### src/rtl/pagerank_tile_if.sv
// NoC-side channels of a pagerank_tile: contribution request/response and
// the independent query/reply path. The master modport is the tile side.
interface pagerank_tile_if #(
  parameter int PW    = 6,
  parameter int WIDTH = 16
);
  // Handshake rules:
  // - A request transfers on a cycle where req_valid and req_ready are both 1.
  // - Once req_valid is raised, req_valid and req_page stay stable until that
  //   transfer happens.
  // - Responses (rsp_*) and queries (qry_*) are valid-only and have no
  //   backpressure.
  // - A reply (rpl_*) follows each query exactly one cycle later.
  logic             req_valid;
  logic [PW-1:0]    req_page;
  logic             req_ready;
  logic             rsp_valid;
  logic [PW-1:0]    rsp_page;
  logic [WIDTH-1:0] rsp_data;
  logic             qry_valid;
  logic [PW-1:0]    qry_page;
  logic             rpl_valid;
  logic [WIDTH-1:0] rpl_data;

  modport master (
    output req_valid, req_page, rpl_valid, rpl_data,
    input  req_ready, rsp_valid, rsp_page, rsp_data, qry_valid, qry_page
  );

  modport slave (
    input  req_valid, req_page, rpl_valid, rpl_data,
    output req_ready, rsp_valid, rsp_page, rsp_data, qry_valid, qry_page
  );
endinterface

### src/rtl/pagerank_tile.sv
// Jacobi PageRank tile owning N of M pages, with double-buffered values.
// Optional WAIT watchdog: define PAGERANK_TIMEOUT_EN.
module pagerank_tile #(
  parameter int               N     = 16,
  parameter int               M     = 64,
  parameter int               WIDTH = 16,
  parameter int               PW    = 6,
  parameter int               TW    = 2,
  parameter logic [WIDTH-1:0] D     = 16'h2666,
  parameter int               ITERS = 8
) (
  input  logic                 clk,
  input  logic                 reset,
  input  logic                 start,
  input  logic [TW-1:0]        tile_id,
  input  logic [N*M-1:0]       adjacency,
  input  logic [N*WIDTH-1:0]   weights,
  pagerank_tile_if.master      noc,
  output logic                 busy,
  output logic                 done,
  output logic [7:0]           iter,
  output logic [N*WIDTH-1:0]   vals,
  output logic [2:0]           state_dbg
);
  localparam int NW = $clog2(N);
  localparam int AW = WIDTH + PW;
  localparam logic [WIDTH:0]   DB   = (WIDTH+1)'(1 << WIDTH) - (WIDTH+1)'(D);
  localparam logic [WIDTH-1:0] DN   = WIDTH'(D / M);
  localparam logic [WIDTH-1:0] INIT = WIDTH'((1 << WIDTH) / M);

  typedef enum logic [2:0] {
    IDLE = 3'd0, SCAN = 3'd1, REQ = 3'd2, WAIT = 3'd3,
    COMMIT = 3'd4, SWAP = 3'd5, DONE = 3'd6
  } state_t;

  state_t           state;
  logic [NW-1:0]    p;
  logic [PW-1:0]    k;
  logic [AW-1:0]    acc;
  logic [WIDTH-1:0] cur [N];
  logic [WIDTH-1:0] nxt [N];
  logic [WIDTH-1:0] w_arr [N];

  // Truncated (db * w * v) >> 2*WIDTH; db <= 2^WIDTH keeps the result in range.
  function automatic logic [WIDTH-1:0] contrib(input logic [WIDTH-1:0] v,
                                               input logic [WIDTH-1:0] w);
    logic [3*WIDTH:0] prod;
    prod = (3*WIDTH+1)'(DB) * (3*WIDTH+1)'(w) * (3*WIDTH+1)'(v);
    return WIDTH'(prod >> (2*WIDTH));
  endfunction

  for (genvar i = 0; i < N; i++) begin : g_unpack
    assign w_arr[i]                  = weights[i*WIDTH +: WIDTH];
    assign vals[i*WIDTH +: WIDTH]    = cur[i];
  end

  assign state_dbg = state;

  logic             adj_bit, k_local, k_last, p_last;
  logic [NW-1:0]    k_idx;
  logic [AW:0]      sum;
  logic [WIDTH-1:0] sat_val;

  // M is a power of two, so {p,k} is exactly the bit index p*M+k.
  assign adj_bit = adjacency[{p, k}];
  assign k_idx   = k[NW-1:0];
  assign k_local = (k[PW-1:NW] == tile_id);
  assign k_last  = (k == PW'(M-1));
  assign p_last  = (p == NW'(N-1));
  assign sum     = (AW+1)'(DN) + (AW+1)'(acc);
  assign sat_val = (|sum[AW:WIDTH]) ? '1 : sum[WIDTH-1:0];

`ifdef PAGERANK_TIMEOUT_EN
  logic [7:0] wd_cnt;
`endif

  always_ff @(posedge clk) begin
    if (reset) begin
      state         <= IDLE;
      p             <= '0;
      k             <= '0;
      acc           <= '0;
      iter          <= '0;
      busy          <= 1'b0;
      done          <= 1'b0;
      noc.req_valid <= 1'b0;
      noc.req_page  <= '0;
      for (int i = 0; i < N; i++) begin
        cur[i] <= INIT;
        nxt[i] <= INIT;
      end
`ifdef PAGERANK_TIMEOUT_EN
      wd_cnt        <= '0;
`endif
    end else begin
      case (state)
        IDLE, DONE: begin
          if (start) begin
            state <= SCAN;
            iter  <= '0;
            p     <= '0;
            k     <= '0;
            acc   <= '0;
            busy  <= 1'b1;
            done  <= 1'b0;
          end
        end
        SCAN: begin
          if (adj_bit && !k_local) begin
            state         <= REQ;
            noc.req_valid <= 1'b1;
            noc.req_page  <= k;
          end else begin
            if (adj_bit) acc <= acc + AW'(contrib(cur[k_idx], w_arr[k_idx]));
            if (k_last) state <= COMMIT;
            else        k     <= k + 1'b1;
          end
        end
        REQ: begin
          if (noc.req_ready) begin
            state         <= WAIT;
            noc.req_valid <= 1'b0;
`ifdef PAGERANK_TIMEOUT_EN
            wd_cnt        <= '0;
`endif
          end
        end
        WAIT: begin
          if (noc.rsp_valid && noc.rsp_page == k) begin
            acc <= acc + AW'(noc.rsp_data);
            if (k_last) state <= COMMIT;
            else begin
              state <= SCAN;
              k     <= k + 1'b1;
            end
          end
`ifdef PAGERANK_TIMEOUT_EN
          else if (wd_cnt == 8'd255) begin
            state         <= REQ;
            noc.req_valid <= 1'b1;
          end else begin
            wd_cnt <= wd_cnt + 1'b1;
          end
`endif
        end
        COMMIT: begin
          nxt[p] <= sat_val;
          acc    <= '0;
          k      <= '0;
          if (p_last) state <= SWAP;
          else begin
            state <= SCAN;
            p     <= p + 1'b1;
          end
        end
        SWAP: begin
          for (int i = 0; i < N; i++) cur[i] <= nxt[i];
          iter <= iter + 1'b1;
          p    <= '0;
          if (iter + 8'd1 == 8'(ITERS)) begin
            state <= DONE;
            busy  <= 1'b0;
            done  <= 1'b1;
          end else begin
            state <= SCAN;
          end
        end
        default: state <= IDLE;
      endcase
    end
  end

  // Query path never looks at the FSM, so neighbouring tiles always get answers.
  logic [NW-1:0] q_idx;
  logic          q_local;
  assign q_idx   = noc.qry_page[NW-1:0];
  assign q_local = (noc.qry_page[PW-1:NW] == tile_id);

  always_ff @(posedge clk) begin
    if (reset) begin
      noc.rpl_valid <= 1'b0;
      noc.rpl_data  <= '0;
    end else begin
      noc.rpl_valid <= noc.qry_valid;
      noc.rpl_data  <= (noc.qry_valid && q_local) ? contrib(cur[q_idx], w_arr[q_idx]) : '0;
    end
  end
endmodule

### src/flat_wrapper.sv
// flat-port wrapper written by rule: the top's interface ports become plain ports
module pagerank_tile_flat 
#(
  parameter int               N     = 16,
  parameter int               M     = 64,
  parameter int               WIDTH = 16,
  parameter int               PW    = 6,
  parameter int               TW    = 2,
  parameter logic [WIDTH-1:0] D     = 16'h2666,
  parameter int               ITERS = 8
)
  (clk, reset, start, tile_id, adjacency, weights, busy, done, iter, vals, state_dbg, noc_req_valid, noc_req_page, noc_rpl_valid, noc_rpl_data, noc_req_ready, noc_rsp_valid, noc_rsp_page, noc_rsp_data, noc_qry_valid, noc_qry_page);
  pagerank_tile_if #(.PW(PW), .WIDTH(WIDTH)) noc_i ();
  input  logic clk;
  input  logic reset;
  input  logic start;
  input  logic [TW-1:0] tile_id;
  input  logic [N*M-1:0] adjacency;
  input  logic [N*WIDTH-1:0] weights;
  output logic busy;
  output logic done;
  output logic [7:0] iter;
  output logic [N*WIDTH-1:0] vals;
  output logic [2:0] state_dbg;
  output wire logic [$bits(noc_i.req_valid)-1:0] noc_req_valid;
  output wire logic [$bits(noc_i.req_page)-1:0] noc_req_page;
  output wire logic [$bits(noc_i.rpl_valid)-1:0] noc_rpl_valid;
  output wire logic [$bits(noc_i.rpl_data)-1:0] noc_rpl_data;
  input wire logic [$bits(noc_i.req_ready)-1:0] noc_req_ready;
  input wire logic [$bits(noc_i.rsp_valid)-1:0] noc_rsp_valid;
  input wire logic [$bits(noc_i.rsp_page)-1:0] noc_rsp_page;
  input wire logic [$bits(noc_i.rsp_data)-1:0] noc_rsp_data;
  input wire logic [$bits(noc_i.qry_valid)-1:0] noc_qry_valid;
  input wire logic [$bits(noc_i.qry_page)-1:0] noc_qry_page;
  assign noc_req_valid = noc_i.req_valid;
  assign noc_req_page = noc_i.req_page;
  assign noc_rpl_valid = noc_i.rpl_valid;
  assign noc_rpl_data = noc_i.rpl_data;
  assign noc_i.req_ready = noc_req_ready;
  assign noc_i.rsp_valid = noc_rsp_valid;
  assign noc_i.rsp_page = noc_rsp_page;
  assign noc_i.rsp_data = noc_rsp_data;
  assign noc_i.qry_valid = noc_qry_valid;
  assign noc_i.qry_page = noc_qry_page;
  pagerank_tile #(.N(N), .M(M), .WIDTH(WIDTH), .PW(PW), .TW(TW), .D(D), .ITERS(ITERS)) u_core (.clk(clk), .reset(reset), .start(start), .tile_id(tile_id), .adjacency(adjacency), .weights(weights), .noc(noc_i), .busy(busy), .done(done), .iter(iter), .vals(vals), .state_dbg(state_dbg));
endmodule
### config.mk
export PLATFORM = asap7
export DESIGN_NAME = pagerank_tile_flat
export DESIGN_NICKNAME = d
export VERILOG_FILES = /design/src/rtl/pagerank_tile_if.sv /design/src/rtl/pagerank_tile.sv /design/src/flat_wrapper.sv
export SDC_FILE = /design/constraint.sdc
export NUM_CORES = 2
export LEC_CHECK = 0
export ABC_AREA = 1
export BUFFER_PORTS_ARGS = -buffer_cell BUFx2_ASAP7_75t_R
export CAP_MARGIN = 10
export CORE_AREA = 1 1 53.9 54.1
export CORNER = TC
export DETAILED_ROUTE_END_ITERATION = 16
export DIE_AREA = 0 0 54.9 55.1
export MAX_ROUTING_LAYER = M5
export PLACE_DENSITY = 0.65
export REMOVE_ABC_BUFFERS = 1
export SYNTH_ARGS = -nofsm -noshare
export SYNTH_HDL_FRONTEND = slang
export SYNTH_SLANG_ARGS = --single-unit
### constraint.sdc
# times in ps, capacitances in fF
create_clock -name clk -period 3280 [get_ports clk]
set_input_delay 164 -clock clk [delete_from_list [all_inputs] [get_ports clk]]
set_output_delay 164 -clock clk [all_outputs]
set_load 1 [all_outputs]
### asap7_excerpts/config.mk
# Some lines of asap7/config.mk
# A value set with ?= is a default, which the design's own settings replace.
export DONT_USE_CELLS          = *x1p*_ASAP7* *xp*_ASAP7*
export DONT_USE_CELLS          += SDF* ICG*
export MIN_ROUTING_LAYER       ?= M2
export MIN_CLK_ROUTING_LAYER   ?= M4
export MAX_ROUTING_LAYER       ?= M7
### asap7_excerpts/tech.lef
# Some lines of asap7/lef/asap7_tech_1x_201209.lef
LAYER M1
  TYPE ROUTING ;
  DIRECTION VERTICAL ;
  PITCH 0.036 ;
  WIDTH 0.018 ;
END M1
LAYER M2
  TYPE ROUTING ;
  DIRECTION HORIZONTAL ;
  WIDTH 0.018 ;
  PITCH 0.045 0.036 ;
END M2
LAYER M3
  TYPE ROUTING ;
  DIRECTION VERTICAL ;
  PITCH 0.036 ;
  WIDTH 0.018 ;
END M3
LAYER M4
  TYPE ROUTING ;
  DIRECTION HORIZONTAL ;
  PITCH 0.048 ;
  WIDTH 0.024 ;
END M4
LAYER M5
  TYPE ROUTING ;
  DIRECTION VERTICAL ;
  PITCH 0.048 ;
  WIDTH 0.024 ;
END M5
LAYER M6
  TYPE ROUTING ;
  DIRECTION HORIZONTAL ;
  PITCH 0.064 ;
  WIDTH 0.032 ;
END M6
LAYER M7
  TYPE ROUTING ;
  DIRECTION VERTICAL ;
  PITCH 0.064 ;
  WIDTH 0.032 ;
  TYPE ROUTING ;
  DIRECTION VERTICAL ;
END M7
# Some lines of asap7/lef/asap7sc7p5t_28_R_1x_220121a.lef
SITE asap7sc7p5t
  CLASS CORE ;
  SIZE 0.054 BY 0.270 ;
END asap7sc7p5t
### asap7_excerpts/setRC.tcl
# Some lines of asap7/setRC.tcl
# kohm/um and fF/um, for estimates until the routed wires are extracted.
set_layer_rc -layer M2 -resistance 4.62311E-02 -capacitance 1.84542E-01
set_layer_rc -layer M3 -resistance 3.63251E-02 -capacitance 1.53955E-01
set_layer_rc -layer M4 -resistance 2.03083E-02 -capacitance 1.89434E-01
set_layer_rc -layer M5 -resistance 1.93005E-02 -capacitance 1.71593E-01
set_layer_rc -layer M6 -resistance 1.18619E-02 -capacitance 1.76146E-01
set_layer_rc -layer M7 -resistance 1.25311E-02 -capacitance 1.47030E-01
set_wire_rc -signal -resistance 3.23151E-02 -capacitance 1.73323E-01
set_wire_rc -clock -resistance 5.13971E-02 -capacitance 1.44549E-01
### asap7_excerpts/cells.lib
/* Parts of the Liberty data used for synthesis and timing (excerpt, values as in the source).
   Cells: for some kinds of gate, the type with the most instances after synthesis. Some cells of
   the worst setup path after synthesis are included. Some of that path's arcs have their delay
   table, in full. The other tables are samples, cut to their first index points. All files have the
   units and conditions of the first. Other cells, attributes and tables are omitted. */
/* asap7/lib/NLDM/asap7sc7p5t_AO_RVT_TT_nldm_211120.lib.gz */
library (asap7sc7p5t_AO_RVT_TT_nldm_211120) {
  delay_model : table_lookup;
  capacitive_load_unit (1,ff);
  leakage_power_unit : "1pW";
  time_unit : "1ps";
  voltage_unit : "1V";
  nom_temperature : 25;
  nom_voltage : 0.7;
  operating_conditions (PVT_0P7V_25C) {
    process : 1;
    temperature : 25;
    voltage : 0.7;
  }
  lu_table_template (delay_template_7x7_x1) {
    variable_1 : input_net_transition;
    variable_2 : total_output_net_capacitance;
  }
  power_lut_template (power_template_7x7_x1) {
    variable_1 : input_transition_time;
    variable_2 : total_output_net_capacitance;
  }
  cell (AO21x1_ASAP7_75t_R) {
    area : 0.08748;
    leakage_power () {
      value : 121.333;
    }
    pin (Y) {
      direction : output;
      function : "(A1 * A2) + (B)";
      timing () {
        related_pin : "A1";
        timing_sense : positive_unate;
        timing_type : combinational;
        cell_fall (delay_template_7x7_x1) {
          index_1 ("5, 10, 20, 40, 80, 160, 320");
          index_2 ("0.72, 1.44, 2.88, 5.76, 11.52, 23.04, 46.08");
          values ( \
            "19.7031, 22.7409, 27.9998, 37.6705, 56.4655, 93.8288, 168.438", \
            "21.1685, 24.2102, 29.479, 39.152, 57.9507, 95.3155, 169.927", \
            "24.4273, 27.4572, 32.7291, 42.4191, 61.2048, 98.5724, 173.187", \
            "29.9196, 33.0527, 38.3962, 48.1216, 66.9248, 104.294, 178.916", \
            "37.4254, 40.6912, 46.1233, 55.9614, 74.99, 112.415, 187.007", \
            "47.9508, 51.4268, 57.055, 66.9553, 86.0345, 123.617, 198.318", \
            "62.997, 66.9094, 72.9047, 83.1086, 101.932, 139.464, 214.216" \
          );
        }
      }
      internal_power () {
        related_pin : "B";
        when : "(!A1 * !A2)";
        rise_power (power_template_7x7_x1) {
          index_1 ("5, 10");
          index_2 ("0.72, 1.44");
          values ( \
            "0.101072, 0.105126", \
            "0.096912, 0.100737" \
          );
        }
      }
    }
    pin (A1) {
      direction : input;
      capacitance : 0.556025;
    }
    pin (A2) {
      direction : input;
      capacitance : 0.57002;
    }
    pin (B) {
      direction : input;
      capacitance : 0.570737;
    }
  }
}
/* asap7/lib/NLDM/asap7sc7p5t_INVBUF_RVT_TT_nldm_220122.lib.gz */
library (asap7sc7p5t_INVBUF_RVT_TT_nldm_211120) {
  lu_table_template (delay_template_7x7_x1) {
    variable_1 : input_net_transition;
    variable_2 : total_output_net_capacitance;
  }
  cell (INVx1_ASAP7_75t_R) {
    area : 0.04374;
    leakage_power () {
      value : 51.1588;
    }
    pin (Y) {
      direction : output;
      function : "!A";
      timing () {
        related_pin : "A";
        timing_sense : negative_unate;
        timing_type : combinational;
        cell_rise (delay_template_7x7_x1) {
          index_1 ("5, 10, 20, 40, 80, 160, 320");
          index_2 ("0.72, 1.44, 2.88, 5.76, 11.52, 23.04, 46.08");
          values ( \
            "6.90715, 9.84125, 15.5755, 26.9756, 49.6911, 95.0852, 185.841", \
            "8.69936, 11.6159, 17.3129, 28.738, 51.4415, 96.774, 187.526", \
            "11.5932, 15.2686, 21.1646, 32.4575, 55.0418, 100.506, 191.151", \
            "15.6899, 20.6986, 28.2361, 39.9619, 62.513, 107.798, 198.791", \
            "21.0838, 28.1233, 38.7407, 54.3196, 77.9532, 123.03, 213.516", \
            "28.5652, 38.3047, 53.061, 74.7708, 106.1, 154.007, 243.749", \
            "38.8422, 52.0426, 72.259, 102.852, 146.785, 210.057, 305.864" \
          );
        }
      }
    }
    pin (A) {
      direction : input;
      capacitance : 0.619928;
    }
  }
}
/* asap7/lib/NLDM/asap7sc7p5t_OA_RVT_TT_nldm_211120.lib.gz */
library (asap7sc7p5t_OA_RVT_TT_nldm_211120) {
  power_lut_template (power_template_7x7_x1) {
    variable_1 : input_transition_time;
    variable_2 : total_output_net_capacitance;
  }
  cell (OA21x2_ASAP7_75t_R) {
    area : 0.10206;
    leakage_power () {
      value : 177.822;
    }
    pin (Y) {
      direction : output;
      function : "(A1 * B) + (A2 * B)";
      internal_power () {
        related_pin : "B";
        when : "(!A1 * A2)";
        rise_power (power_template_7x7_x1) {
          index_1 ("5, 10, 20");
          index_2 ("1.44, 2.88");
          values ( \
            "0.171632, 0.179926", \
            "0.167973, 0.176017", \
            "0.163838, 0.167562" \
          );
        }
      }
    }
    pin (A1) {
      direction : input;
      capacitance : 0.554684;
    }
    pin (A2) {
      direction : input;
      capacitance : 0.584891;
    }
    pin (B) {
      direction : input;
      capacitance : 0.572654;
    }
  }
}
/* asap7/lib/NLDM/asap7sc7p5t_SIMPLE_RVT_TT_nldm_211120.lib.gz */
library (asap7sc7p5t_SIMPLE_RVT_TT_nldm_211120) {
  lu_table_template (delay_template_7x7_x1) {
    variable_1 : input_net_transition;
    variable_2 : total_output_net_capacitance;
  }
  cell (AND2x2_ASAP7_75t_R) {
    area : 0.08748;
    pin (Y) {
      direction : output;
      function : "(A * B)";
      timing () {
        related_pin : "B";
        timing_sense : positive_unate;
        timing_type : combinational;
        cell_fall (delay_template_7x7_x1) {
          index_1 ("5, 10, 20, 40, 80, 160, 320");
          index_2 ("1.44, 2.88, 5.76, 11.52, 23.04, 46.08, 92.16");
          values ( \
            "19.0076, 22.1021, 27.4, 37.0981, 55.9564, 93.4625, 168.359", \
            "20.6979, 23.8095, 29.1045, 38.8141, 57.6798, 95.1968, 170.106", \
            "24.3725, 27.4639, 32.7735, 42.4365, 61.305, 98.8263, 173.737", \
            "30.8326, 34.0313, 39.3245, 49.0644, 67.8802, 105.382, 180.273", \
            "39.9316, 43.3393, 48.9381, 58.8166, 77.7734, 115.191, 190.062", \
            "52.7046, 56.5145, 62.5248, 72.6568, 91.5942, 129.17, 203.843", \
            "70.514, 74.9035, 81.5415, 92.181, 111.274, 148.692, 223.792" \
          );
        }
      }
    }
    pin (A) {
      direction : input;
      capacitance : 0.483326;
    }
    pin (B) {
      direction : input;
      capacitance : 0.526322;
    }
  }
}
---- Word-level counts from Yosys, hierarchy flattened ----
Memories as Yosys holds them, arrays and structs flattened. A register that Yosys moved wholly into a read port is not among the register bits.
Index checks and enable logic that the tools add are counted.
word-level totals
  input port bits ......................... 1316
  bits in registers ....................... 69
  output and inout bits ................... 293
  bits in writable memories ............... 512
  word-level logic and storage cells ...... 158
  memories kept ........................... 2
memory list
  name        words  bits a word  read ports  clocked after memory_dff  wr ports  line                 text
  u_core.cur  16     16           18          1                         16        pagerank_tile.sv:40  logic [WIDTH-1:0] cur [N];
  u_core.nxt  16     16           16          0                         16        pagerank_tile.sv:41  logic [WIDTH-1:0] nxt [N];
cells by class
  equality and inequality tests ........... 21
  mux-type cells .......................... 71
  multiply operators ...................... 4
  bitwise gates (word level) .............. 19
  magnitude comparators ................... 3
  add/sub/neg operators ................... 6
  reduce and logical (&&, ||, !) cells .... 21
operators with widths
  kind                    count
  $mux 16                 22
  $bmux 16 s4             2
  $mul 31x16->47          2
  $mux 22                 4
  $pmux 22 s4             1
  $mul 15x16->31 const A  2
  $add 22x16->22          2
  $mux 3                  8
  $mux 6                  4
  $pmux 6 s4              1
  $add 8x22->23 const A   1
  $mux 4                  5
  $pmux 3 s6              1
  $mux 1                  16
  $or 1x1->1              16
  $pmux 8 s2              1
  $reduce_or 16->1        1
  $pmux 4 s3              1
  $lt 10x11->1 const B    1
  $bmux 1 s10             1
  $ge 5x5->1 const B      2
  $not 4->5               2
  $eq 3x3->1 const B      3
  $reduce_and 3->1        3
  27 further kinds        43

---- Longest topological paths before layout ----
  depth in word-level cells ............... 10
  gate-level depth with buffers ........... 85
  gate-level depth less buffers ........... 76

---- Least setup slack after synthesis ----
OpenSTA, ideal clock, no wires.
  path type ............................... input to register
  start point ............................. in noc_qry_page[0]
  end point ............................... reg, netlist name u_core.noc.rpl_data[14]
  buffers on the path ..................... 15
  arrival time ............................ 2398.4 ps
  library setup time ...................... 5.3 ps
  data required time ...................... 3274.7 ps
  setup slack ............................. 876.3 ps
  stages .................................. 83
  cells stage by stage .................... BUFx2 > INVx1 > BUFx2 > BUFx2 > BUFx2 > BUFx2 > BUFx2 > BUFx2 > BUFx2 > BUFx2 > BUFx2 > BUFx2 > BUFx2 > OA21x2 > OAI21x1 > OA21x2 > OA21x2 > BUFx2 > (+47 left out) > OR3x1 > NOR2x1 > NOR2x1 > INVx1 > AO21x1 > NOR2x1 > INVx1 > AO21x1 > INVx1 > AND3x1 > NOR2x1 > INVx1 > NAND2x1 > AO21x1 > AOI21x1 > OAI21x1 > AND2x2 > AND2x2
between the ends
  word-level cells in the longest chain between the ends .. 6
  elaborated cells on any way between the ends .. 7
  classes of those cells .................. 2 x mul; 3 x mux; 1 x bitwise; 1 x memory
ends and longest elaborated chain
  element                                      line                  text
  start, declared                              flat_wrapper.sv:34    input wire logic [$bits(noc_i.qry_page)-1:0] noc_qry_page;
  $not 4->5 (not written as such)              pagerank_tile.sv:185  noc.rpl_data <= (noc.qry_valid && q_local) ? contrib(cur[q_idx], w_arr[q_idx]) : '0;
  $bmux 16 s4                                  pagerank_tile.sv:185
  $mux 16 (not written as such) (2 in series)  pagerank_tile.sv:185
  $mul 15x16->31                               pagerank_tile.sv:48   prod = (3*WIDTH+1)'(DB) * (3*WIDTH+1)'(w) * (3*WIDTH+1)'(v);
  $mul 31x16->47 (*)                           pagerank_tile.sv:48
Every way passes the cells marked *; elsewhere a longest branch is shown, timed or not. The select of a mux whose other input is x is not followed.
A chain may end at the register's enable or synchronous reset.

---- Worst setup path after layout ----
  start point ............................. in noc_qry_page[1]
  end point ............................... reg, netlist name u_core.noc.rpl_data[14]
between the ends
  word-level cells in the longest chain between the ends .. 6
  elaborated cells on any way between the ends .. 7
  classes of those cells .................. 2 x mul; 3 x mux; 1 x bitwise; 1 x memory
ends and longest elaborated chain
  element                                      line
  $not 4->5 (not written as such)              pagerank_tile.sv:185
  $bmux 16 s4                                  pagerank_tile.sv:185
  $mux 16 (not written as such) (2 in series)  pagerank_tile.sv:185
  $mul 15x16->31                               pagerank_tile.sv:48
  $mul 31x16->47 (*)                           pagerank_tile.sv:48
Marked as above.

---- Use of the excerpt's cells after synthesis ----
cells by type
  library cell                   count  total area (µm²)
  INVx1                          2435   106.507
  AO21x1                         1624   142.068
  OA21x2                         1195   121.962
  AND2x2                         902    78.907
  types not in the excerpt (44)  5409   773.104
  total                          11565  1222.548

---- Slew, load and delay along the worst setup path after synthesis ----
OpenSTA, ideal clock, no wires.
start of the path
  path type ............................... input to register
  arrival at the input port ............... 164.0 ps
arcs
  library cell    timing arc  edge in and out  input transition (ps)  fanout  output load (fF)  arc delay (ps)  output arrival (ps)
  BUFx2           A -> Y      fall -> fall     0.0                    8       4.36              22.5            186.5
  INVx1           A -> Y      fall -> rise     19.1                   10      5.43              30.8            217.3
  BUFx2           A -> Y      rise -> rise     50.2                   10      5.48              38.4            255.8
  BUFx2           A -> Y      rise -> rise     28.5                   10      5.58              33.5            289.3
  BUFx2           A -> Y      rise -> rise     28.4                   10      6.68              35.7            325.0
  BUFx2           A -> Y      rise -> rise     33.1                   10      6.59              36.9            361.9
  BUFx2           A -> Y      rise -> rise     32.8                   10      5.51              34.6            396.5
  BUFx2           A -> Y      rise -> rise     28.2                   10      5.53              33.3            429.8
  BUFx2           A -> Y      rise -> rise     28.2                   10      5.52              33.3            463.1
  BUFx2           A -> Y      rise -> rise     28.1                   10      5.64              33.6            496.7
  BUFx2           A -> Y      rise -> rise     28.6                   10      5.52              33.4            530.1
  BUFx2           A -> Y      rise -> rise     28.1                   10      5.50              33.3            563.4
  (+60 left out)  -           -                -                      -       -                 -               -
  INVx1           A -> Y      rise -> fall     13.1                   2       1.14              10.0            2184.8
  AO21x1          A1 -> Y     fall -> fall     11.1                   1       0.62              21.1            2205.9
  INVx1           A -> Y      fall -> rise     9.3                    3       2.14              14.1            2220.0
  AND3x1          A -> Y      rise -> rise     21.3                   1       1.02              27.9            2247.9
  NOR2x1          B -> Y      rise -> fall     15.4                   1       0.62              10.1            2258.0
  INVx1           A -> Y      fall -> rise     10.7                   4       3.09              18.4            2276.4
  NAND2x1         B -> Y      rise -> fall     29.5                   3       2.10              17.4            2293.8
  AO21x1          A1 -> Y     fall -> fall     21.0                   2       1.55              28.1            2321.9
  AOI21x1         A2 -> Y     fall -> rise     15.3                   3       2.77              21.1            2343.1
  OAI21x1         A2 -> Y     rise -> fall     31.3                   2       1.49              15.6            2358.7
  AND2x2          B -> Y      fall -> fall     18.0                   1       0.53              21.7            2380.3
  AND2x2          B -> Y      fall -> fall     7.9                    1       0.56              18.1            2398.4
at the end point
  arrival time ............................ 2398.4 ps
  data required time ...................... 3274.7 ps
  setup slack ............................. 876.3 ps

==> run summary <==
status: complete, but fails checks
failing checks: max-slew violations
Initial Util: 43.70%
Worst Skew: 14.90 ps
Die Height: 55.10 um
most common cell after layout, fill and taps aside: INVx1
mean post-synth cell area: 0.1057 sq um
wl on M2: 13530 um
most frequently used flop master after synthesis: DFFHQNx1
DRC Markers: 0
Synth async-reset ratio: 0%
GR Overflow Total: 0
full die area: 3025 sq um
vias in the first global route: 97850
Slew @ Worst Pin: 322.7 ps
Reg clk slew, reported paths: 23 ps
CTS sink count: 585
Vias/cell: 8.147
RePlAce Congestion: 0.7580
final setup vio count: 0
Synth cell types: 48
area of the multi-input gates: 890.3 sq um
post-cts sizing count: 0
M3 WL post-DR: 22620 um
unrepaired setup endpoints after global routing: false
setup bufs post-CTS: 0
Reg area: 170.8 sq um
TritonCTS clock tree: built
remaining antenna violation count after routing: 0
flops & latches, synth: 585
Crit path top cell by count: INVx1
Cell Rows: 196
area delta synth->final: 9.112%
post-route cell area: 1334 sq um
max-slew violations: 23
CP max stage cell: INVx4
endpoints failing hold: 0
non-filler instance count after layout: 13210
MaxCap Viol Count: 0
post-synthesis sequential area ratio: 13.95%
Fin Setup TNS: 0 ps
most frequent cells in the layout: INVx1, AO21x1, BUFx2, OA21x2, FAx1
Mapped Cells: 11570
DP Area: 1314 sq um
worst setup path class: in2reg
Bufs on Longest Clock Path: 3
clock latency on the worst-skew pair: 95 ps
Critical Path Fanout Max: 50
IO Port Bufs: 1608
worst path arrival time: 2592 ps
post-cts hold buffer count: 0
GRT Resource Usage Total: 22.51%
crit path launch type: input port
H-tree levels: 2
Critical Path RT: 3359 ps
YS warnings: 1
ant diodes: 0
crit path time final: 2513 ps
Core ar.: 2798 sq um
CP Capture Type: register
Routed WL per cell: 3.437 um
Slew HR: -0.8482%
# IOs: 1609
fmax: 0.3980 GHz
max incr delay on CP: 102 ps
DR vias: 107600
M4 routed WL: 6277 um
largest net degree at the start of global routing: 156
Final #Nets: 14860
routed wire length: 45420 um
First-pass DRT Iterations: 5
Inst Count DP: 13150
Mapped Area: 1223 sq um
share of cells above drive strength 1: 35.57%
die width: 54.90 um
# fillers: 14850
CTS buffer count: 34
first-pass GRT wire length: 63580 um
hpwl dp: 36450 um
Min-Delay Path Class: reg2reg
Root Driver: BUFx16f
Final Core Density: 47.68%
period utilization: 76.61%
DR iter-0 viols: 2298
-- synth_stat cells, types with 18 or more instances --
library cell  number  share of area [%]
OR3x1            122               0.87
NAND2x1          389                2.8
AO22x1           483                5.2
AO221x1           19               0.23
AOI21x1          201                1.9
AND2x2           902                6.5
OR2x2             47               0.34
OAI21x1          238                2.3
OA21x2          1195                 10
NAND3x1           19               0.25
FAx1             944                 16
NAND2x2           18               0.21
NOR2x1           818                5.9
AO21x1          1624                 12
XNOR2x2           83                1.1
AO32x1            48               0.46
BUFx2            684                4.1
OA211x2           68               0.65
INVx1           2435                8.7
DFFHQNx1         585                 14
XOR2x2           357                4.7
AND3x1           132               0.94
AOI22x1           43               0.51
-- final timing paths --
path / start / end / slack (ps) / depth (start not counted)
worst max-delay path: noc_qry_page[1] / u_core.noc.rpl_data[14]$_SDFF_PP0_ / 767 / 74
worst min-delay path: u_core.nxt[14][8]$_SDFFCE_PN0P_ / u_core.cur[14][8]$_SDFFCE_PP0P_ / 50 / 2
worst max register to register: u_core.k[0]$_SDFFE_PP0P_ / u_core.acc[17]$_SDFFE_PP0P_ / 823 / 63
worst min register to register: u_core.nxt[14][8]$_SDFFCE_PN0P_ / u_core.cur[14][8]$_SDFFCE_PP0P_ / 50 / 2
-- metrics by stage --
stage | hold slack [ps] | setup slack, ps
after floorplan | 54.63 | -3431
after global placement | 55.57 | 759.1
after detailed placement | 55.78 | 738.4
after CTS | 51.43 | 833.8
after global routing | 50.33 | 711.5
final | 49.81 | 767.2
-- metal layers --
layer,part of all wire (%),up-vias,global-route usage (%)
M1,-,36760,-
M2,30,59580,35.02
M3,50,9612,37.08
M4,14,1690,5.971
M5,6.6,0,6.127
M6,0,0,-
M7,0,-,-
-- area by class of cell --
type,count,area share (%)
repair buffers,1714,9.590
well taps,590,1.290
clock buffers,46,1.197
clock inverters,13,0.3006
flip-flops and latches,585,12.80
inverters,2448,8.077
multi-input cells,7816,66.74
-- flip-flops by register name (all words and copies together), names as in the netlist, named ones only --
name / flops
u_core.iter: 8
u_core.noc.rpl_valid: 1
u_core.noc.rpl_data: 16
u_core.cur: 256
u_core.p: 4
u_core.done: 1
u_core.busy: 1
u_core.noc.req_valid: 1
u_core.acc: 22
u_core.k: 6
u_core.noc.req_page: 6
u_core.nxt: 256
u_core.state_dbg: 3
-- kinds of logic (layout without fill, tap and decap cells) --
family | Yosys count | after routing | share of synthesized area (%)
AO/OA/AOI/OAI | 3928 | 3928 | 32.95
buffers and inverters | 3164 | 4221 | 13.22
adder cells (fa/ha/maj) | 954 | 954 | 15.87
AND/OR/NAND/NOR | 2492 | 2492 | 18.21
XOR/XNOR | 442 | 442 | 5.801
flip-flops | 585 | 585 | 13.95
-- worst max-delay path, delay by kind of cell --
family	cells	cell delay, ps
adders and majority gates	11	558
and+or+nand+nor	21	523
buffers and inverters	17	557
AOI/OAI and AO/OA	22	564
xor gates and xnor gates	3	132
Power is not shown: default switching activity piles up to over one toggle a cycle in this logic, so the estimate is an artifact.
